--- src/rtl/tt_pkg.sv ---
// rtl/tt_pkg.sv - shared types and helpers for the truth-table sweep capture block
package tt_pkg;

    typedef enum logic [1:0] {
        IDLE  = 2'd0,
        APPLY = 2'd1,
        DONE  = 2'd2
    } state_t;

    localparam int CNT_W = 8;

    function automatic int tt_width(input int n);
        return 1 << n;
    endfunction

endpackage

--- src/rtl/tt_settle_timer.sv ---
// rtl/tt_settle_timer.sv - per-vector hold counter with terminal flag at cnt == SETTLE
module tt_settle_timer
    import tt_pkg::*;
#(
    parameter int SETTLE = 2
) (
    input  logic clk,
    input  logic rst_n,
    input  logic clr,
    input  logic en,
    output logic term
);

    localparam logic [CNT_W-1:0] LIMIT = CNT_W'(SETTLE);

    logic [CNT_W-1:0] cnt;

    assign term = (cnt == LIMIT);

    // Wraps to zero on the terminal cycle so the next vector gets a full window.
    always_ff @(posedge clk or negedge rst_n) begin
        if (!rst_n) begin
            cnt <= '0;
        end else if (clr) begin
            cnt <= '0;
        end else if (en) begin
            cnt <= term ? '0 : cnt + 1'b1;
        end
    end

endmodule

--- src/rtl/tt_sweep_capture.sv ---
// rtl/tt_sweep_capture.sv - sweeps all input codes into a combinational DUT and captures its truth table
module tt_sweep_capture
    import tt_pkg::*;
#(
    parameter int N_IN   = 4,
    parameter int SETTLE = 2
) (
    input  logic                   clk,
    input  logic                   rst_n,
    input  logic                   start,
    input  logic [(1<<N_IN)-1:0]   expected,
    output logic [N_IN-1:0]        stim,
    input  logic                   resp,
    output logic                   busy,
    output logic                   done,
    output logic [(1<<N_IN)-1:0]   table_q,
    output logic                   match
);

    localparam int TW = tt_width(N_IN);
    localparam logic [N_IN-1:0] LAST_VEC = '1;

    state_t          state;
    logic [N_IN-1:0] vec;
    logic [TW-1:0]   exp_q;
    logic [TW-1:0]   table_next;
    logic            term;

    tt_settle_timer #(
        .SETTLE (SETTLE)
    ) u_timer (
        .clk   (clk),
        .rst_n (rst_n),
        .clr   (state != APPLY),
        .en    (state == APPLY),
        .term  (term)
    );

    // Table with the current sample merged in, so match sees the final bit.
    always_comb begin
        table_next      = table_q;
        table_next[vec] = resp;
    end

    assign stim = vec;

    always_ff @(posedge clk or negedge rst_n) begin
        if (!rst_n) begin
            state   <= IDLE;
            vec     <= '0;
            exp_q   <= '0;
            table_q <= '0;
            match   <= 1'b0;
            busy    <= 1'b0;
            done    <= 1'b0;
        end else begin
            done <= 1'b0;
            case (state)
                IDLE: begin
                    if (start) begin
                        state   <= APPLY;
                        vec     <= '0;
                        table_q <= '0;
                        match   <= 1'b0;
                        exp_q   <= expected;
                        busy    <= 1'b1;
                    end
                end
                APPLY: begin
                    if (term) begin
                        table_q <= table_next;
                        if (vec == LAST_VEC) begin
                            state <= DONE;
                            vec   <= '0;
                            busy  <= 1'b0;
                            done  <= 1'b1;
                            match <= (table_next == exp_q);
                        end else begin
                            vec <= vec + 1'b1;
                        end
                    end
                end
                DONE: begin
                    state <= IDLE;
                end
                default: begin
                    state <= IDLE;
                end
            endcase
        end
    end

endmodule
--- config.mk ---
export PLATFORM = ihp-sg13g2
export DESIGN_NAME = tt_sweep_capture
export DESIGN_NICKNAME = d
export VERILOG_FILES = /design/src/rtl/tt_pkg.sv /design/src/rtl/tt_settle_timer.sv /design/src/rtl/tt_sweep_capture.sv
export SDC_FILE = /design/constraint.sdc
export NUM_CORES = 1
export LEC_CHECK = 0
export ABC_CLOCK_PERIOD_IN_PS = 2100
export BUFFER_PORTS_ARGS = -buffer_cell sg13g2_buf_2
export CORE_MARGIN = 20
export CORE_UTILIZATION = 55
export CTS_CLUSTER_DIAMETER = 40
export CTS_CLUSTER_SIZE = 5
export DETAILED_ROUTE_END_ITERATION = 7
export HOLD_SLACK_MARGIN = 0.12
export PLACE_DENSITY = 0.78
export SETUP_SLACK_MARGIN = 0.05
export SLEW_MARGIN = 20
export SYNTH_ARGS = -nofsm -noshare
export SYNTH_HDL_FRONTEND = slang
export SYNTH_SLANG_ARGS = --single-unit
--- constraint.sdc ---
create_clock -name clk -period 2.1 [get_ports clk]
set_input_delay 0.105 -clock clk [delete_from_list [all_inputs] [get_ports clk]]
set_output_delay 0.105 -clock clk [all_outputs]
set_load 0.1 [all_outputs]
-- Word-level counts from Yosys, hierarchy flattened
Cells that the tools add are included.
- add/sub/neg operators: 2
- multipliers: 0
- divide/modulo/power cells: 0
- magnitude comparators: 2
- eq/ne operators: 8
- shifts and indexed selects: 0
- multiplexer cells: 28
- bitwise operators: 0
- reduce and logical (&&, ||, !) cells: 8
- operators with widths (cell ; count):
    $mux 16 ; 2
    $pmux 16 s2 ; 1
    $mux 8 ; 3
    $bwmux 16 ; 1
    $eq 16x16->1 ; 1
    $mux 4 ; 3
    $mux 1 ; 10
    $add 8x1->8 const B ; 1
    $eq 8x2->1 const B ; 1
    $pmux 4 s2 ; 1
    $mux 2 ; 3
    $ne 2x2->1 const B ; 3
    $reduce_and 3->1 ; 2
    $lt 4x5->1 const B ; 1
    $add 4x1->4 const B ; 1
    $demux 1 s4 ; 1
    $eq 4x4->1 const B ; 1
    $ge 4x1->1 const B ; 1
    $pmux 1 s2 ; 2
    $pmux 2 s2 ; 1
    $reduce_and 4->1 ; 1
    $reduce_bool 2->1 ; 2
    $eq 2x1->1 const B ; 1
    $logic_not 2->1 ; 1
    3 further kinds ; 3
- flip-flop bits (word level): 49
- latch bits: 0
- bits in writable memories: 0
- bits in read-only memories: 0
- bits of input ports: 20
- output and inout bits: 23
- word-level logic and storage cells: 56
- memories: 0

-- Depth between registers and ports, before layout
Gate-level depths: netlist of run 1.
- depth after elaboration: 9
- gate-level depth with buffers: 8
- gate-level depth less buffers: 6

-- Cells and area by module
A second synthesis of run 1 with hierarchy kept.
- cell total of the unflattened synthesis: 328
- area, all modules: 5249.0 sq um
- modules (own cells, without submodules) (module ; times used ; cells an instance ; area each (sq um) ; seq. area each (sq um)):
    tt_sweep_capture ; 1 ; 284 ; 4479.7 ; 2008.5
    tt_settle_timer ; 1 ; 44 ; 769.3 ; 391.9

-- Worst setup path before layout of run 1
OpenSTA, ideal clock, no wires.
- path type: reg2reg
- start: register vec[3] (netlist: stim[3])
- end: register match
- setup time: 128 ps
- arrival time: 1486 ps
- data required time: 1972 ps
- slack: 487 ps
- stages on the path, launching flop included: 8
- buffers on the path: 1
- period minus slack after synthesis: 1613 ps
- cell sequence: dfrbpq_1 -> buf_8 -> nand4_1 -> nand3b_1 -> nand4_1 -> nor4_2 -> nand4_1 -> o21ai_1
- longest elaborated chain between the ends: 9
- elaborated cells between the ends (all ways): 13
- those cells by class: order compare (2); eq/ne (3); mux (6); reduce/logical (2)
- ends and longest elaborated chain (item ; line ; text):
    start, declared ; tt_sweep_capture.sv:24 ; logic [N_IN-1:0] vec;
    start signal, assigned ; tt_sweep_capture.sv:79 ; vec <= vec + 1'b1;
    $lt 4x5->1 (implied by the code) / $ge 4x1->1 (equally long branches) ; tt_sweep_capture.sv:42 ; table_next[vec] = resp;
    $logic_and 1x1->1 (implied by the code) ; tt_sweep_capture.sv:42 ;
    $mux 1 (implied by the code) ; tt_sweep_capture.sv:42 ;
    $demux 1 s4 ; tt_sweep_capture.sv:42 ;
    $bwmux 16 ; tt_sweep_capture.sv:42 ;
    $eq 16x16->1 ; tt_sweep_capture.sv:77 ; match <= (table_next == exp_q);
    $mux 1 ; tt_sweep_capture.sv:72 ; if (vec == LAST_VEC) begin
    $mux 1 ; tt_sweep_capture.sv:70 ; if (term) begin
    $pmux 1 s2 ; tt_sweep_capture.sv:58 ; case (state)
    end signal, assigned ; tt_sweep_capture.sv:77 ;
    end, declared ; tt_sweep_capture.sv:17 ; output logic match
Parallel ways exist; a longest one is shown, timed or not. The select of a mux whose other input is x is not followed.
A chain may end at the register's enable or synchronous reset.

-- Final worst setup path of run 1
- start: register vec[1] (netlist: stim[1])
- end: register match
The elaborated chain is that of the path after synthesis.

==> results of run 1 <==
[Yosys cell counts (all sizes together) (8+ instances only)]
cell type,count,share of area [%]
dfrbpq,49,47
nand3,20,3.5
nand4,11,2.3
nand2b,14,2.6
inv,8,0.84
o21ai,46,8.1
mux2,18,6.3
nor2,27,4.0
buf,14,4.6
nor2b,12,2.4
and2,13,2.3
nand2,23,3.2
xor2,9,2.5
[per-layer routing]
layer   vias up  global-route usage, %
Metal1     1290                      -
Metal2     1225                   19.7
Metal3       73                   12.4
Metal4        3                 0.0737
Metal5        -                      0
[cell families (layout without fill, tap and decap cells)]
family	after synthesis	count (layout)	synth area share (%)
AND/OR/NAND/NOR	141	141	25.6
AO/OA/AOI/OAI	61	61	11.4
flip-flops	49	49	46.5
buffers and inverters	22	113	5.45
multiplexers	19	19	7.07
XOR/XNOR	14	14	3.94
[flip-flops by register name (all words and copies together) (netlist names)]
name and cells:
exp_q 16, table_q 16, u_timer.cnt 8, stim 4, state 2, busy 1, done 1, match 1
[layout make-up]
| cell class | count | area share (%) |
|---|---|---|
| Inverter | 8 | 0.728 |
| Sequential cell | 49 | 40.2 |
| Clock inverter | 7 | 0.637 |
| Clock buffer | 9 | 2.19 |
| Multi-Input combinational cell | 235 | 41.5 |
| Timing Repair Buffer | 89 | 14.8 |
[stage by stage]
step | setup slack, ns | area (um2) | std cells | util (%)
4_1_cts | 0.529 | 5980 | 397 | 68.3
3_5_place_dp | 0.550 | 5520 | 363 | 63.0
5_1_grt | 0.340 | 5980 | 397 | 68.3
2_1_floorplan | 0.487 | 5160 | 306 | -
6_report | 0.483 | 5980 | 397 | 68.3
3_3_place_gp | 0.566 | 5520 | 363 | 63.0
[worst register-to-register path, stage by stage (launching register included)]
cell and delay (ns):
dfrbpq_1 0.22, buf_1 0.17, buf_1 0.18, nand2b_1 0.21, o21ai_1 0.21, nand3_1 0.13, a221oi_1 0.16, nand4_1 0.13
o21ai_1 0.10
[power breakdown]
group | internal [mW] | switching [mW]
combinational | 0.401 | 0.816
sequential | 1.55 | 0.144
clock | 0.168 | 0.212
total | 2.12 | 1.17
[repair_timing]
item,in CTS,in global routing
setup endpoints to repair,0,0
hold endpoints to repair,22,0
hold buffers,18,0
[path summary, 6_finish.rpt]
kind	from	end	slack, ns	depth (start not counted)
max in group asynchronous	rst_n	table_q[15]$_DFFE_PN0P_	1.01	5
setup reg to reg	stim[1]$_DFFE_PN0P_	match$_DFFE_PN0P_	0.48	8
setup / recovery	stim[1]$_DFFE_PN0P_	match$_DFFE_PN0P_	0.48	8
hold / removal	state[1]$_DFFE_PN0P_	state[0]$_DFFE_PN0P_	0.30	1
min in group asynchronous	rst_n	table_q[1]$_DFFE_PN0P_	0.46	2
hold reg to reg	state[1]$_DFFE_PN0P_	state[0]$_DFFE_PN0P_	0.30	1
==> impl_metrics.toml, run 1 <==
[status]
status = "finished clean"

[clocking]
cts_setup_buffers = 0
clk_pin_slew_ns = 0.05
cts-resized-gates = 0
cts.sinks = 49
clk_path_buf_depth = 2
cts_root_buf = "buf_4"
cts_tree = "done"
numCtsBuffers = 9
htreeDepth = 3
insertion_delay_ns = 0.23

[grt]
grt_max_degree = 9
gr-total-overflow = 0
grt_pass1_wl_mm = 16.9
antenna_found_initial = 0
grtUsageTotal_pct = 7.82
grt_pass1_vias = 2671

[layout]
multi_input_area_mm2 = 0.00248
register_area_mm2 = 0.00240
layout_commonest_cell = "dfrbpq_1"
final_cell_mix = "dfrbpq_1 (49), o21ai_1 (46), buf_2 (43)"
drive_gt1_share_pct = 15.9
area_delta_synth_final_pct = 15.9
fillers = 422
fin_nets = 412
antennaDiodeCount = 0

[yosys]
synth_cell_type_count = 36
syn_avg_cell_area_um2 = 16.9
ys_warn_count = 1
ys_seq_area_share_pct = 46.5
ys.flop_type = "dfrbpq_1"
syn_area_mm2 = 0.00516
syn_inst = 306
yosys_register_bits = 49
synthesis.nets = 326

[die]
core_mm2 = 0.00875
ios = 43
num_tap_cells = 0
rows = 24
die_y_um = 137
fp.dieW_um = 137
die_area_mm2 = 0.0187
initial_utilization_pct = 59.0

[sta]
period_needed_ns = 1.62
tightest_slew_ns = 0.287
period_share_pct = 77.0
rsz0062_at_grt = "false"
slew_violations = 0
fin_hold_ws_ns = 0.301
finalSetupViolCount = 0
slew-limit-headroom_pct = 88.6
fmax_ghz = 0.618
hold_viol = 0
drv_fanout = 0
setup_tns_ns = 0
fin_skew_ns = 0.00366

[place]
routabilityCongestion = 0.517
io_buffers = 42
dp_hpwl_mm = 8.27

[setup_path]
crit_path_max_fanout = 8
critical_path_buf_inv_count = 2
worstPathCellList = "buf_1 -> buf_1 -> nand2b_1 -> o21ai_1 -> nand3_1 -> a221oi_1 -> nand4_1 -> o21ai_1"
path_class = "reg2reg"
required_ns = 2.21
start_kind = "flip-flop"
arrival_ns = 1.73
endpoint_kind = "flip-flop"
slowest_delay_ns = 0.22
critPathTopFamily = "simple AND/OR/NAND/NOR gates"
slowest_stage = "dfrbpq_1"

[drt]
routed_wl_mm = 10.6
maxUsedRoutingLayer = "Metal5"
route.metal4.wl_um = 388
dr.first_iter.drc_count = 193
drtPass1Iterations = 4
drc = 0
num_vias = 2591
metal3WireLength_mm = 4.73
avgViaCountPerCell = 6.53
antenna_left = 0
wl_per_cell_um = 26.6
metal2_length_mm = 5.42

[power]
peakVddDrop_mv = 4.87
p_per_area_mw_per_mm2 = 550
finalPower_mw = 3.29
p_leak_nw = 209

[hold_path]
hp-class = "reg2reg"

[run]
drv_cap = 0
Power figures use the tool's default switching activity.
==> run 2: changes to the inputs <==
--- a/config.mk
+++ b/config.mk
@@ -5,7 +5,7 @@
 export SDC_FILE = /design/constraint.sdc
 export NUM_CORES = 1
 export LEC_CHECK = 0
-export ABC_CLOCK_PERIOD_IN_PS = 2100
+export ABC_CLOCK_PERIOD_IN_PS = 1600
 export BUFFER_PORTS_ARGS = -buffer_cell sg13g2_buf_2
 export CORE_MARGIN = 20
 export CORE_UTILIZATION = 55
==> constraint.sdc (replaced) <==
create_clock -name clk -period 1.6 [get_ports clk]
set_input_delay 0.08 -clock clk [delete_from_list [all_inputs] [get_ports clk]]
set_output_delay 0.08 -clock clk [all_outputs]
set_load 0.1 [all_outputs]
==> run 2 against run 1 <==
  * Sequential power up 31%
  * Sequential share of layout area down 0.50 points
  * Critical path depth decreased by 1
  * Count of clock-buffer cells in the layout stayed put
  * Fmax increased by 12%
  * Global-route usage down 0.058 points
  * Critical path type unchanged
  * Largest cell class unchanged
==> impl_metrics.toml, run 2 (synthesized netlist as in run 1, its figures left out) <==
[layout]
area_delta_synth_final_pct = 17.7
top_regs = "exp_q (16), table_q (16), u_timer.cnt (8)"
post-route-util_pct = 69.4
layout_commonest_cell = "buf_2"
antennaDiodeCount = 0
fin_nets = 421
final_cell_mix = "buf_2 (47), o21ai_1 (46), dfrbpq_1 (45)"
drive_gt1_share_pct = 17.7
fin_area_mm2 = 0.00607

[sta]
drv_fanout = 0
finalSetupViolCount = 0
hold_viol = 0
fin_skew_ns = 0.00938
slew_violations = 0
tightest_slew_ns = 0.343
rsz0062_at_grt = "false"
period_needed_ns = 1.45
setup_tns_ns = 0
slew-limit-headroom_pct = 86.3
layout_setup_ws_ns = 0.153
fmax_ghz = 0.691
period_share_pct = 90.4

[die]
num_tap_cells = 0
ios = 43
fp.dieW_um = 137
initial_utilization_pct = 59.0
core_mm2 = 0.00875
die_area_mm2 = 0.0187
rows = 24
die_y_um = 137

[place]
placed_area_mm2 = 0.00559
routabilityCongestion = 0.513
io_buffers = 42
place_ws_ns = 0.176
dp_hpwl_mm = 8.09

[setup_path]
worstPathCellList = "buf_1 -> nand2_1 -> o21ai_1 -> nand4_1 -> nor4_2 -> nand4_1 -> o21ai_1"
crit_path_max_fanout = 7
path_class = "reg2reg"
slowest_delay_ns = 0.23
startpoint = "stim[2]$_DFFE_PN0P_"
required_ns = 1.71
endpoint_kind = "flip-flop"
slowest_stage = "dfrbpq_2"
r2r_start = "stim[2]$_DFFE_PN0P_"
start_kind = "flip-flop"
arrival_ns = 1.56

[clocking]
cts.sinks = 49
clk_pin_slew_ns = 0.05
clk_path_buf_depth = 2
cts_root_buf = "buf_4"
numCtsBuffers = 9
insertion_delay_ns = 0.24
htreeDepth = 3
cts_tree = "done"

[drt]
num_vias = 2553
wl_per_cell_um = 26.0
routed_wl_mm = 10.6
dr.first_iter.drc_count = 181
antenna_left = 0
drc = 0
drtPass1Iterations = 4
avgViaCountPerCell = 6.29

[grt]
grtUsageTotal_pct = 7.76
gr-total-overflow = 0
grt_max_degree = 9
grt_pass1_vias = 2587
antenna_found_initial = 0
grt_pass1_wl_mm = 16.5

[power]
power_frac_comb_pct = 36.8
p_leak_nw = 205
seqPwrFrac_pct = 51.4
power_frac_clock_pct = 11.8
swShare_pct = 35.2
p_per_area_mw_per_mm2 = 712
switching_power_mw = 1.52
peakVddDrop_mv = 7.82
p_int_mw = 2.80
finalPower_mw = 4.33

[status]
status = "finished clean"

[hold_path]
hp-class = "reg2reg"
min_from = "state[1]$_DFFE_PN0P_"

[run]
drv_cap = 0
## run 2: timing repair
| item | 4_1_cts | 5_1_grt |
|---|---|---|
| gates resized for setup | 0 | 1 |
| hold buffers | 19 | 0 |
| setup endpoints to repair | 0 | 1 |
| setup buffers | 0 | 0 |
| hold endpoints to repair | 20 | 0 |
## run 2: worst paths after layout
| kind | slack, ns | cells after the start | endpoint |
|---|---|---|---|
| max in group asynchronous | 0.69 | 4 | u_timer.cnt[1]$_DFF_PN0_ |
| min in group asynchronous | 0.40 | 2 | table_q[9]$_DFFE_PN0P_ |
| hold / removal | 0.30 | 1 | state[0]$_DFFE_PN0P_ |
| setup reg to reg | 0.15 | 7 | match$_DFFE_PN0P_ |
| setup / recovery | 0.15 | 7 | match$_DFFE_PN0P_ |
| hold reg to reg | 0.30 | 1 | state[0]$_DFFE_PN0P_ |
## run 2: through the flow
stage | std cells | hold slack (ns)
after global routing | 406 | 0.321
after CTS | 406 | 0.296
after global placement | 371 | 0.240
after detailed placement | 371 | 0.246
final | 406 | 0.297
after floorplan | 306 | 0.176
## run 2: final cells by class
| cell class | count | area, um2 |
|---|---|---|
| clock buffer | 9 | 131 |
| clock inverter | 7 | 38.1 |
| fill | 425 | 2680 |
| inverter | 8 | 43.5 |
| multi-input combinational | 235 | 2480 |
| sequential | 49 | 2410 |
| timing repair buffer | 98 | 969 |
## run 2: power groups by stage
stage / clock (mW) / combinational [mW] / sequential (mW)
after floorplan: 0 / 0.885 / 2.66
after global placement: 0 / 1.52 / 2.24
after detailed placement: 0 / 1.54 / 2.25
after CTS: 0.518 / 1.58 / 2.22
after global routing: 0.564 / 1.69 / 2.25
final: 0.511 / 1.59 / 2.22
## run 2: worst max-delay path: cells and delay by family (launching register included)
| family | cells | cell delay [ns] |
|---|---|---|
| simple gates | 4 | 0.66 |
| compound gates | 2 | 0.27 |
| flops | 1 | 0.23 |
| buf+inv | 1 | 0.16 |
## run 2: layer usage
| layer | track usage (%) | wire length, um |
|---|---|---|
| Metal2 | 19.7 | 5630 |
| Metal3 | 12.3 | 4650 |
| Metal4 | 0 | 294 |
| Metal5 | 0 | 4 |
==> run 3: changes to the inputs <==
--- a/config.mk
+++ b/config.mk
@@ -5,7 +5,7 @@
 export SDC_FILE = /design/constraint.sdc
 export NUM_CORES = 1
 export LEC_CHECK = 0
-export ABC_CLOCK_PERIOD_IN_PS = 1600
+export ABC_CLOCK_PERIOD_IN_PS = 1700
 export BUFFER_PORTS_ARGS = -buffer_cell sg13g2_buf_2
 export CORE_MARGIN = 20
 export CORE_UTILIZATION = 55
==> constraint.sdc (replaced) <==
create_clock -name clk -period 1.7 [get_ports clk]
set_input_delay 0.085 -clock clk [delete_from_list [all_inputs] [get_ports clk]]
set_output_delay 0.085 -clock clk [all_outputs]
set_load 0.1 [all_outputs]
==> run 3 against run 2 <==
  * Total power is 6.1% lower
  * Largest power group unchanged
  * Via count rose by 0.98%
  * Critical path depth did not move
  * Setup slack better by 0.042 ns
  * Design area down 1.2%
  * Sequential power down 6%
  * Highest routed layer unchanged
  * Clock power decreased by 9.0%
  * Sequential share of layout area increased by 0.37 points
==> impl_metrics.toml, run 3 (synthesized netlist as in run 1, its figures left out) <==
[status]
status = "finished clean"

[drt]
drc = 0
num_vias = 2578
wl_per_cell_um = 26.5
antenna_left = 0
drtPass1Iterations = 4
dr.first_iter.drc_count = 171
routed_wl_mm = 10.5
avgViaCountPerCell = 6.48

[grt]
grt_max_degree = 9
grt_pass1_wl_mm = 17.0
grt_pass1_vias = 2695
antenna_found_initial = 0
gr-total-overflow = 0
grtUsageTotal_pct = 7.86

[clocking]
clk_pin_slew_ns = 0.05
htreeDepth = 3
cts_root_buf = "buf_4"
cts.sinks = 49
insertion_delay_ns = 0.23
cts_hold_buf = 18
numCtsBuffers = 9
cts_tree = "done"
cts_setup_buffers = 0
cts-resized-gates = 0
clk_path_buf_depth = 2

[setup_path]
arrival_ns = 1.61
path_class = "reg2reg"
required_ns = 1.81
crit_path_max_fanout = 8
start_kind = "flip-flop"
worstRegToRegCells = 7
endpoint_kind = "flip-flop"

[die]
ios = 43
num_tap_cells = 0
fp.dieW_um = 137
core_mm2 = 0.00875
rows = 24
initial_utilization_pct = 59.0
die_area_mm2 = 0.0187
die_y_um = 137

[hold_path]
min_delay_path_depth = 3
hp-class = "in2reg"

[sta]
fin_skew_ns = 0.00646
period_needed_ns = 1.50
period_share_pct = 88.5
drv_fanout = 0
hold_viol = 0
rsz0062_at_grt = "false"
setup_tns_ns = 0
fmax_ghz = 0.665
tightest_slew_ns = 0.271
slew-limit-headroom_pct = 89.2
finalSetupViolCount = 0
slew_violations = 0

[layout]
final_cell_mix = "dfrbpq_1 (49), o21ai_1 (46), buf_2 (46)"
layout_commonest_cell = "dfrbpq_1"
fin_nets = 413
antennaDiodeCount = 0
final_cells = 398
fin_area_mm2 = 0.00600
area_delta_synth_final_pct = 16.2
post-route-util_pct = 68.5
top_regs = "exp_q (16), table_q (16), u_timer.cnt (8)"
fillers = 416
drive_gt1_share_pct = 16.8

[power]
peakVddDrop_mv = 6.14
p_leak_nw = 211
p_per_area_mw_per_mm2 = 677

[place]
io_buffers = 42
placed_area_mm2 = 0.00554
dp_hpwl_mm = 8.15
routabilityCongestion = 0.512
dp_cells = 364

[run]
drv_cap = 0
-- run 3: metrics by stage --
| step | setup slack, ns | total power, mW | hold slack (ns) |
|---|---|---|---|
| 2_1_floorplan | 0.0867 | 3.34 | 0.181 |
| 3_3_place_gp | 0.279 | 3.55 | 0.246 |
| 3_5_place_dp | 0.258 | 3.57 | 0.255 |
| 4_1_cts | 0.232 | 4.06 | 0.148 |
| 5_1_grt | 0.0713 | 4.24 | 0.167 |
| 6_report | 0.195 | 4.06 | 0.160 |
-- run 3: metal layers --
layer	track usage [%]	wire [um]
Metal4	0.197	564
Metal3	12.4	4740
Metal2	19.7	5180
Metal5	0	55
-- run 3: cell type report --
class                           count  area (um2)  share of cell area [%]
Multi-Input combinational cell    235        2480                    41.3
Inverter                            8        43.5                   0.726
Clock buffer                        9         131                    2.18
Sequential cell                    49        2400                    40.0
Timing Repair Buffer               90         907                    15.1
Clock inverter                      7        38.1                   0.635
-- run 3: worst max-delay path, cell delays in order (launching register included) --
cell and delay [ns]:
dfrbpq_1 0.29, buf_2 0.17, nand2b_1 0.17, o21ai_1 0.18, nand3_1 0.12, a221oi_1 0.17
nand4_1 0.16, o21ai_1 0.11
-- run 3: final timing paths --
path | from | slack (ns) | end
min in group asynchronous | rst_n | 0.43 | exp_q[8]$_DFFE_PN0P_
setup / recovery | stim[1]$_DFFE_PN0P_ | 0.20 | match$_DFFE_PN0P_
max in group asynchronous | rst_n | 0.71 | table_q[6]$_DFFE_PN0P_
hold reg to reg | table_q[14]$_DFFE_PN0P_ | 0.31 | table_q[14]$_DFFE_PN0P_
hold / removal | resp | 0.16 | table_q[1]$_DFFE_PN0P_
setup reg to reg | stim[1]$_DFFE_PN0P_ | 0.20 | match$_DFFE_PN0P_
-- run 3: report_power, final --
part | total, mW | internal, mW | switching [mW]
Clock | 0.465 | 0.207 | 0.258
Combinational | 1.51 | 0.504 | 1.00
Sequential | 2.09 | 1.91 | 0.175
